[src/rtl/writeback_stage_pkg.sv]
// rtl/writeback_stage_pkg.sv - shared load-size encodings and write-back constants
package writeback_stage_pkg;

    localparam logic [1:0] LS_WORD = 2'b00;
    localparam logic [1:0] LS_HALF = 2'b01;
    localparam logic [1:0] LS_BYTE = 2'b10;

    localparam logic [4:0] REG_ZERO = 5'd0;

    localparam int RETIRE_W_DEFAULT = 32;

endpackage

[src/rtl/writeback_stage_load_align.sv]
// rtl/writeback_stage_load_align.sv - big-endian sub-word load alignment and misalign detect
module wb_load_align
    import writeback_stage_pkg::*;
(
    input  logic [31:0] readData,
    input  logic [1:0]  offset,
    input  logic [1:0]  loadSize,
    input  logic        loadUnsigned,
    output logic [31:0] alignedData,
    output logic        misalign
);

    logic [15:0] halfSel;
    logic [7:0]  byteSel;

    always_comb begin
        alignedData = readData;
        misalign    = 1'b0;
        halfSel     = offset[1] ? readData[15:0] : readData[31:16];
        byteSel     = readData[31:24];
        case (offset)
            2'd0: byteSel = readData[31:24];
            2'd1: byteSel = readData[23:16];
            2'd2: byteSel = readData[15:8];
            2'd3: byteSel = readData[7:0];
            default: byteSel = readData[31:24];
        endcase

        case (loadSize)
            LS_HALF: begin
                alignedData = loadUnsigned ? {16'h0000, halfSel} : {{16{halfSel[15]}}, halfSel};
                misalign    = offset[0];
            end
            LS_BYTE: begin
                alignedData = loadUnsigned ? {24'h000000, byteSel} : {{24{byteSel[7]}}, byteSel};
            end
            // Reserved encoding 11 behaves as a word load
            default: begin
                alignedData = readData;
                misalign    = (offset != 2'b00);
            end
        endcase
    end

endmodule

[src/rtl/writeback_stage.sv]
// rtl/writeback_stage.sv - MEM/WB pipeline register, write-back mux and retire counter
module writeback_stage
    import writeback_stage_pkg::*;
#(
    parameter int RETIRE_W = RETIRE_W_DEFAULT
) (
    input  logic                clk,
    input  logic                reset,
    input  logic                Valid_in,
    input  logic [31:0]         ReadData,
    input  logic [31:0]         ALUResult_in,
    input  logic [4:0]          WriteReg_in,
    input  logic                RegWrite_in,
    input  logic                MemtoReg_in,
    input  logic [1:0]          LoadSize_in,
    input  logic                LoadUnsigned_in,
    input  logic                Stall,
    input  logic                Flush,
    output logic                RegWrite_out,
    output logic [4:0]          WriteReg_out,
    output logic [31:0]         WriteData_out,
    output logic                Valid_out,
    output logic                AddrErr_out,
    output logic [RETIRE_W-1:0] RetireCount
);

    logic [31:0]         alignedData;
    logic                misalign;
    logic                addrErrNext;
    logic                regWriteNext;
    logic [31:0]         writeDataNext;

    logic                validQ;
    logic                regWriteQ;
    logic [4:0]          writeRegQ;
    logic [31:0]         writeDataQ;
    logic                addrErrQ;
    logic [RETIRE_W-1:0] retireQ;

    wb_load_align u_align (
        .readData     (ReadData),
        .offset       (ALUResult_in[1:0]),
        .loadSize     (LoadSize_in),
        .loadUnsigned (LoadUnsigned_in),
        .alignedData  (alignedData),
        .misalign     (misalign)
    );

    // Final write enable and write data are resolved before the register so
    // every output leaves straight from a flop.
    always_comb begin
        addrErrNext   = misalign & MemtoReg_in & Valid_in;
        regWriteNext  = RegWrite_in & Valid_in & ~addrErrNext & (WriteReg_in != REG_ZERO);
        writeDataNext = MemtoReg_in ? alignedData : ALUResult_in;
    end

    always_ff @(posedge clk) begin
        if (reset) begin
            validQ     <= 1'b0;
            regWriteQ  <= 1'b0;
            writeRegQ  <= '0;
            writeDataQ <= '0;
            addrErrQ   <= 1'b0;
            retireQ    <= '0;
        end else begin
            // The instruction leaving the register retires, faulted or not
            if (!Stall && validQ) begin
                retireQ <= retireQ + RETIRE_W'(1);
            end
            if (Flush) begin
                validQ    <= 1'b0;
                regWriteQ <= 1'b0;
                addrErrQ  <= 1'b0;
            end else if (!Stall) begin
                validQ     <= Valid_in;
                regWriteQ  <= regWriteNext;
                writeRegQ  <= WriteReg_in;
                writeDataQ <= writeDataNext;
                addrErrQ   <= addrErrNext;
            end
        end
    end

    assign RegWrite_out  = regWriteQ;
    assign WriteReg_out  = writeRegQ;
    assign WriteData_out = writeDataQ;
    assign Valid_out     = validQ;
    assign AddrErr_out   = addrErrQ;
    assign RetireCount   = retireQ;

endmodule

[config.mk]
export PLATFORM = asap7
export DESIGN_NAME = writeback_stage
export DESIGN_NICKNAME = d
export VERILOG_FILES = /design/src/rtl/writeback_stage_pkg.sv /design/src/rtl/writeback_stage_load_align.sv /design/src/rtl/writeback_stage.sv
export SDC_FILE = /design/constraint.sdc
export NUM_CORES = 1
export LEC_CHECK = 0
export ABC_AREA = 1
export BUFFER_PORTS_ARGS = -buffer_cell BUFx2_ASAP7_75t_R
export CAP_MARGIN = 5
export CORE_MARGIN = 1.2
export CORE_UTILIZATION = 49
export CORNER = BC
export DETAILED_ROUTE_END_ITERATION = 7
export PLACE_DENSITY = 0.79
export SLEW_MARGIN = 20
export SYNTH_ARGS = -nofsm -noshare
export SYNTH_HDL_FRONTEND = slang
export SYNTH_SLANG_ARGS = --single-unit
[constraint.sdc]
# times in ps, capacitances in fF
create_clock -name clk -period 175 [get_ports clk]
set_input_delay 8.75 -clock clk [delete_from_list [all_inputs] [get_ports clk]]
set_output_delay 8.75 -clock clk [all_outputs]
set_load 3 [all_outputs]
[asap7_excerpts/config.mk]
# From asap7/config.mk (excerpt)
# A value set with ?= is a default, which the design's own settings replace.
export DONT_USE_CELLS          = *x1p*_ASAP7* *xp*_ASAP7*
export DONT_USE_CELLS          += SDF* ICG*
export MIN_ROUTING_LAYER       ?= M2
export MIN_CLK_ROUTING_LAYER   ?= M4
export MAX_ROUTING_LAYER       ?= M7
[asap7_excerpts/tech.lef]
# From asap7/lef/asap7_tech_1x_201209.lef (excerpt)
LAYER M1
  TYPE ROUTING ;
  DIRECTION VERTICAL ;
  PITCH 0.036 ;
  WIDTH 0.018 ;
END M1
LAYER M2
  TYPE ROUTING ;
  DIRECTION HORIZONTAL ;
  WIDTH 0.018 ;
  PITCH 0.045 0.036 ;
END M2
LAYER M3
  TYPE ROUTING ;
  DIRECTION VERTICAL ;
  PITCH 0.036 ;
  WIDTH 0.018 ;
END M3
LAYER M4
  TYPE ROUTING ;
  DIRECTION HORIZONTAL ;
  PITCH 0.048 ;
  WIDTH 0.024 ;
END M4
LAYER M5
  TYPE ROUTING ;
  DIRECTION VERTICAL ;
  PITCH 0.048 ;
  WIDTH 0.024 ;
END M5
LAYER M6
  TYPE ROUTING ;
  DIRECTION HORIZONTAL ;
  PITCH 0.064 ;
  WIDTH 0.032 ;
END M6
LAYER M7
  TYPE ROUTING ;
  DIRECTION VERTICAL ;
  PITCH 0.064 ;
  WIDTH 0.032 ;
  TYPE ROUTING ;
  DIRECTION VERTICAL ;
END M7
# From asap7/lef/asap7sc7p5t_28_R_1x_220121a.lef (excerpt)
SITE asap7sc7p5t
  CLASS CORE ;
  SIZE 0.054 BY 0.270 ;
END asap7sc7p5t
[asap7_excerpts/setRC.tcl]
# From asap7/setRC.tcl (excerpt)
# Resistance in kohm and capacitance in fF, per um of wire. Final timing uses extracted values instead.
set_layer_rc -layer M2 -resistance 4.62311E-02 -capacitance 1.84542E-01
set_layer_rc -layer M3 -resistance 3.63251E-02 -capacitance 1.53955E-01
set_layer_rc -layer M4 -resistance 2.03083E-02 -capacitance 1.89434E-01
set_layer_rc -layer M5 -resistance 1.93005E-02 -capacitance 1.71593E-01
set_layer_rc -layer M6 -resistance 1.18619E-02 -capacitance 1.76146E-01
set_layer_rc -layer M7 -resistance 1.25311E-02 -capacitance 1.47030E-01
set_wire_rc -signal -resistance 3.23151E-02 -capacitance 1.73323E-01
set_wire_rc -clock -resistance 5.13971E-02 -capacitance 1.44549E-01
[asap7_excerpts/cells.lib]
/* Parts of the Liberty data used for synthesis and timing (excerpt, values as in the source).
   Cells: for some kinds of gate, the type with the most instances after synthesis. It also covers
   part of the worst setup path after synthesis. Delay tables are given for some arcs of that path.
   The other tables are samples, cut to their first index points. Units and nominal conditions, the
   same in each file, are given once. Everything else is left out. */
/* asap7/lib/NLDM/asap7sc7p5t_AO_RVT_FF_nldm_211120.lib.gz */
library (asap7sc7p5t_AO_RVT_FF_nldm_211120) {
  delay_model : table_lookup;
  capacitive_load_unit (1,ff);
  leakage_power_unit : "1pW";
  time_unit : "1ps";
  voltage_unit : "1V";
  input_threshold_pct_fall : 50;
  input_threshold_pct_rise : 50;
  nom_temperature : 0;
  nom_voltage : 0.77;
  output_threshold_pct_fall : 50;
  output_threshold_pct_rise : 50;
  slew_lower_threshold_pct_fall : 10;
  slew_lower_threshold_pct_rise : 10;
  slew_upper_threshold_pct_fall : 90;
  slew_upper_threshold_pct_rise : 90;
  operating_conditions (PVT_0P77V_0C) {
    process : 1;
    temperature : 0;
    voltage : 0.77;
  }
  cell (AO21x1_ASAP7_75t_R) {
    area : 0.08748;
    leakage_power () {
      value : 82.0151;
    }
    pin (Y) {
      direction : output;
      function : "(A1 * A2) + (B)";
      max_capacitance : 46.08;
    }
    pin (A1) {
      direction : input;
      capacitance : 0.620008;
    }
    pin (A2) {
      direction : input;
      capacitance : 0.634173;
    }
    pin (B) {
      direction : input;
      capacitance : 0.634463;
    }
  }
}
/* asap7/lib/NLDM/asap7sc7p5t_INVBUF_RVT_FF_nldm_220122.lib.gz */
library (asap7sc7p5t_INVBUF_RVT_FF_nldm_211120) {
  cell (INVx1_ASAP7_75t_R) {
    area : 0.04374;
    leakage_power () {
      value : 32.6162;
    }
    pin (Y) {
      direction : output;
      function : "!A";
      max_capacitance : 46.08;
    }
    pin (A) {
      direction : input;
      capacitance : 0.683716;
    }
  }
}
/* asap7/lib/NLDM/asap7sc7p5t_OA_RVT_FF_nldm_211120.lib.gz */
library (asap7sc7p5t_OA_RVT_FF_nldm_211120) {
  cell (OAI21x1_ASAP7_75t_R) {
    area : 0.11664;
    leakage_power () {
      value : 91.5746;
    }
    pin (Y) {
      direction : output;
      function : "(!A1 * !A2) + (!B)";
      max_capacitance : 46.08;
    }
    pin (A1) {
      direction : input;
      capacitance : 1.23921;
    }
    pin (A2) {
      direction : input;
      capacitance : 1.07892;
    }
    pin (B) {
      direction : input;
      capacitance : 1.37889;
    }
  }
}
/* asap7/lib/NLDM/asap7sc7p5t_SIMPLE_RVT_FF_nldm_211120.lib.gz */
library (asap7sc7p5t_SIMPLE_RVT_FF_nldm_250407) {
  lu_table_template (delay_template_7x7) {
    variable_1 : input_net_transition;
    variable_2 : total_output_net_capacitance;
  }
  cell (NAND2x1_ASAP7_75t_R) {
    area : 0.08748;
    cell_leakage_power : 73.0228;
    leakage_power () {
      value : 73.0228;
    }
    pin (Y) {
      direction : output;
      function : "(!A) + (!B)";
      max_capacitance : 46.08;
      timing () {
        related_pin : "B";
        timing_sense : negative_unate;
        timing_type : combinational;
        cell_rise (delay_template_7x7) {
          index_1 ("5, 10, 20, 40, 80, 160, 320");
          index_2 ("0.72, 1.44, 2.88, 5.76, 11.52, 23.04, 46.08");
          values ( \
            "6.22961, 8.31209, 12.2772, 19.9626, 35.14, 65.3641, 125.764", \
            "7.80387, 9.91639, 13.8902, 21.6295, 36.8554, 67.1283, 127.512", \
            "10.0462, 12.84, 17.2648, 25.0184, 40.2995, 70.6058, 131.058", \
            "13.3297, 16.99, 22.7989, 31.8865, 47.2529, 77.6117, 138.115", \
            "18.2496, 23.0692, 30.6842, 42.7136, 61.0688, 91.7357, 152.261", \
            "25.8527, 32.0535, 42.1948, 58.0262, 82.2779, 119.461, 180.477", \
            "38.1517, 46.3585, 59.5284, 80.5217, 112.785, 161.697, 236.168" \
          );
        }
      }
    }
    pin (A) {
      direction : input;
      capacitance : 1.07898;
    }
    pin (B) {
      direction : input;
      capacitance : 1.08055;
    }
  }
  cell (NOR2x2_ASAP7_75t_R) {
    area : 0.1458;
    pin (Y) {
      direction : output;
      function : "(!A * !B)";
      max_capacitance : 92.16;
      timing () {
        related_pin : "A";
        timing_sense : negative_unate;
        timing_type : combinational;
        cell_fall (delay_template_7x7) {
          index_1 ("5, 10, 20, 40, 80, 160, 320");
          index_2 ("1.44, 2.88, 5.76, 11.52, 23.04, 46.08, 92.16");
          values ( \
            "6.93264, 8.73211, 12.1946, 18.9811, 32.4361, 59.2911, 112.931", \
            "8.44666, 10.2645, 13.7471, 20.5541, 34.041, 60.8854, 114.546", \
            "10.7156, 13.02, 16.8879, 23.7455, 37.2477, 64.1424, 117.774", \
            "13.7775, 16.8085, 21.8272, 29.9906, 43.7167, 70.5953, 124.258", \
            "17.9366, 21.8517, 28.4557, 39.1611, 55.9979, 83.5882, 137.283", \
            "23.6692, 28.6913, 37.2894, 51.4539, 73.5418, 107.884, 163.325", \
            "31.7071, 38.2692, 49.5177, 67.7089, 96.9505, 142.348, 211.687" \
          );
        }
      }
    }
    pin (A) {
      direction : input;
      capacitance : 2.10831;
    }
    pin (B) {
      direction : input;
      capacitance : 2.22658;
    }
  }
}
/* asap7/lib/NLDM/asap7sc7p5t_SEQ_RVT_FF_nldm_220123.lib */
library (asap7sc7p5t_SEQ_RVT_FF_nldm_220123) {
  power_lut_template (passive_power_template_7x1) {
    variable_1 : input_transition_time;
  }
  cell (DFFHQNx1_ASAP7_75t_R) {
    area : 0.2916;
    leakage_power () {
      value : 150.698;
    }
    pin (QN) {
      direction : output;
      function : "IQN";
      max_capacitance : 46.08;
    }
    pin (CLK) {
      direction : input;
      capacitance : 0.52201;
      internal_power () {
        when : "(!D * !QN)";
        fall_power (passive_power_template_7x1) {
          index_1 ("5, 10");
          values ( \
            "0.729938, 0.724046" \
          );
        }
      }
    }
    pin (D) {
      direction : input;
      capacitance : 0.62135;
    }
    ff (IQN,IQNN) {
      clocked_on : "CLK";
      next_state : "!D";
    }
  }
}
# Cells and area after synthesis, for the excerpt's cell types
# cell count total_area_um2
set synth_cells_by_type {}
lappend synth_cells_by_type {INVx1 95 4.155}
lappend synth_cells_by_type {AO21x1 74 6.474}
lappend synth_cells_by_type {DFFHQNx1 72 20.995}
lappend synth_cells_by_type {NAND2x1 63 5.511}
lappend synth_cells_by_type {OAI21x1 43 5.016}
lappend synth_cells_by_type {NOR2x2 5 0.729}
lappend synth_cells_by_type {{other types (24)} 243 24.422}
lappend synth_cells_by_type {{all cells} 595 67.301}

# Cell delays on the worst setup path before layout
# OpenSTA, ideal clock, no wires.
dict set report synth_launch {
  path_kind {register to register}
  launch_clock_arrival_ps 0.0
}
# cell arc edge_in_out in_slew_ps output_load_fF cell_delay_ps out_arrival_ps
set synth_arcs {}
lappend synth_arcs {DFFHQNx1 {CLK to QN} {rise to rise} 0.0 2.38 39.1 39.1}
lappend synth_arcs {NOR2x1 {A to Y} {rise to fall} 23.0 4.51 21.6 60.7}
lappend synth_arcs {NAND2x1 {A to Y} {fall to rise} 28.7 1.10 15.6 76.3}
lappend synth_arcs {NOR2x1 {B to Y} {rise to fall} 16.8 3.59 16.3 92.6}
lappend synth_arcs {NAND2x1 {B to Y} {fall to rise} 24.0 3.28 19.5 112.1}
lappend synth_arcs {NOR2x2 {A to Y} {rise to fall} 25.1 9.19 22.4 134.5}
lappend synth_arcs {NAND2x2 {B to Y} {fall to rise} 29.9 2.82 14.9 149.4}
lappend synth_arcs {AND3x2 {A to Y} {rise to rise} 20.9 0.62 22.4 171.8}
dict set report synth_path_end {
  arrival_ps 171.8
  t_required_ps 159.8
  setup_slack_ps -12.0
}

==> results.yml <==
route:
  drtIter0Drc: 134
  route.m4.wl_um: 185
  wl_per_cell_um: 1.84
  first_pass_iters: 4
  viasPerCell: 6.36
  wl_um: 1870
  num_vias: 6478
  route.layer.m2.wl_um: 614
  wl_m3_um: 916
  drc: 0
  antenna_left: 0
worst_setup_path:
  r2r-start: "RetireCount[12]"
  critPathRequiredTime_ps: 214
  worstRegToRegCells: 8
  r2r_setup_slack_ps: 2
  critPathMaxFanout: 5
  crit_path_start_kind: "flop"
  setup.worst_path.class: "reg -> reg"
  r2r-end: "RetireCount[30]"
  arrival_ps: 212
  endpoint_kind: "flop"
power_and_ir_drop:
  p_per_area_nw_per_um2: 16400
  ir_drop_mv: 7.29
  leakage_nw: 60.6
floorplan:
  coreArea_um2: 132
  die-area_um2: 199
  start_util_pct: 50.9
  dieHeight_um: 14.1
  num_rows: 42
  io-pin-count: 151
  die_width_um: 14.1
synth:
  synth_area_um2: 67.3
  synth_compound_area_share_pct: 32.3
  async_flop_share_pct: 0
  syn_inst: 595
  ys_top_cells_by_area: "DFFHQNx1 (31%), AOI21x1 (9.7%), AO21x1 (9.6%)"
  ys_ff_latch: 72
  synth_comb_area_leader: "compound AO/OA/AOI/OAI gates"
  ys_types: 30
  yosysTopAreaCell: "DFFHQNx1"
  synth_seq_area_share_pct: 31.2
  synthAdderAreaFrac_pct: 0
  avgSynthCellArea_um2: 0.113
  synth.most_common_cell: "INVx1"
  synth_xor_area_share_pct: 0
  syn_nets: 674
  yosys-top-cells-count: "INVx1 (95), AO21x1 (74), DFFHQNx1 (72), NAND2x1 (63), AOI21x1 (56)"
  yosys.area.top_type_share_pct: 31.2
  synth-simple-area-share_pct: 26.5
  ys.flop_type: "DFFHQNx1"
  yosys_warnings: 1
cts:
  cts_tree: "done"
  insertion_delay_ps: 48
  cts_sinks: 72
  h-tree-depth: 3
  clockRootBuffer: "BUFx4"
  max-clock-path-buffers: 2
  cts_buffers: 9
  clk_pin_slew_ps: 20
timing:
  finClkSkew_ps: 3.46
  setup_viol: 0
  grt_setup_unrepaired: "true"
  finalWorstSetupSlack_ps: 1.89
  slew_headroom_pct: 72.9
  min_period_ps: 173
  finalHoldViolCount: 0
  clock.fmax_ghz: 5.78
  slew_viol_final: 0
  tightest_slew_ps: 86.9
  hold_slack_ps: 2.51
  fin_crit_sh_pct: 98.9
status:
  status: "complete, no violations"
cells_and_area:
  area_growth_pct: 42.8
  diodes: 0
  fillers: 640
  drive_gt1_share_pct: 49.4
  num-nets-final: 1008
global_route:
  grt_pass1_vias: 6418
  grt_overflow_total: 0
  grt_max_degree: 46
  grt_usage_pct: 11.6
  grt_pass1_wl_um: 2940
placement:
  routabilityCongestion: 0.559
  numPortBuffers: 150
  hpwlAfterDp_um: 1260
  place_ws_ps: -5.90
min_path:
  hold_end: "WriteData_out[1]"
  hold_path_depth: 5
  holdCritPathClass: "in -> reg"
  worstHoldStart: "ReadData[1]"
run:
  max_cap_violations: 0
[how the worst max path moves through the flow]
stage                               start         endpoint  slack, ps  depth (start not counted)
after global placement    RetireCount[11]  RetireCount[31]        0.3                          8
after detailed placement  RetireCount[11]  RetireCount[31]         -6                          8
after CTS                  RetireCount[6]  RetireCount[30]        0.4                          8
after global routing      RetireCount[12]  RetireCount[31]         -5                          8
after floorplan           RetireCount[11]  RetireCount[27]        -10                          8
final                     RetireCount[12]  RetireCount[30]          2                          8
[cell type report]
| type | instances | area [um2] | area share (%) |
|---|---|---|---|
| Clock buffer | 11 | 1.43 | 1.49 |
| Clock inverter | 5 | 0.452 | 0.470 |
| Inverter | 99 | 4.40 | 4.58 |
| Multi-Input combinational cell | 394 | 39.6 | 41.2 |
| Sequential cell | 72 | 21.0 | 21.8 |
| Tap cell | 84 | 2.45 | 2.55 |
| Timing Repair Buffer | 353 | 26.8 | 27.9 |
[cells in the final DEF (no fill, tap or decap), types with 8 or more instances in the layout]
master	instances
BUFx2	305
INVx1	95
AO21x1	74
DFFHQNx1	72
NAND2x1	62
AOI21x1	56
OAI21x1	43
BUFx3	43
NOR2x1	36
OA21x2	31
AND2x2	20
AND3x1	20
OR2x2	19
BUFx4	9
NAND2x2	8
[critical path, stage by stage (launching register included)]
cell	delay (ps)
DFFHQNx1	43
NOR2x1	19
NAND2x1	14
NOR2x1	12
NAND2x1	17
NOR2x2	21
NAND2x2	17
NAND2x1	9
AOI21x1	10
[sequential cells by signal, indices dropped and copies added, names as in the netlist]
signal	flops
AddrErr_out	1
RegWrite_out	1
WriteData_out	32
Valid_out	1
RetireCount	32
WriteReg_out	5
[what timing repair did]
action	CTS	global route
endpoints found under the hold margin	42	0
setup buffers	3	6
hold buffers	154	0
gates resized for setup	0	2
pin swaps	1	14
setup endpoints to repair	5	11
cloned	0	0
[metal layers]
layer	up-vias	global-route usage, %	share of wire, %
M1	2579	-	-
M2	3331	23.1	33
M3	423	24.0	49
M4	143	3.35	9.9
M5	2	6.15	8.2
M6	0	0	0
M7	-	0	0
[power breakdown]
group          total [mW]  switching [mW]  internal [mW]  leakage (nW)
combinational       0.439           0.219          0.220          47.3
sequential          0.656          0.0115          0.645          11.8
clock               0.480           0.254          0.226          1.53
[logic make-up after synthesis]
logic type | Yosys count
and+or+nand+nor | 187
buffers and inverters | 129
DFF | 72
AOI/OAI and AO/OA | 207
[through the flow]
step / cells / total power [mW] / util [%] / setup TNS, ps / cell area (um2)
2_1_floorplan: 595 / 0.930 / - / -52.8 / 67.4
3_3_place_gp: 839 / 1.02 / 62.1 / 0 / 82.1
3_5_place_dp: 839 / 1.03 / 62.1 / -26.8 / 82.1
4_1_cts: 1012 / 1.57 / 72.2 / 0 / 95.5
5_1_grt: 1018 / 1.61 / 72.7 / -23.0 / 96.1
6_report: 1018 / 1.58 / 72.7 / 0 / 96.1
Note: power is estimated with default switching activity, not from simulation.
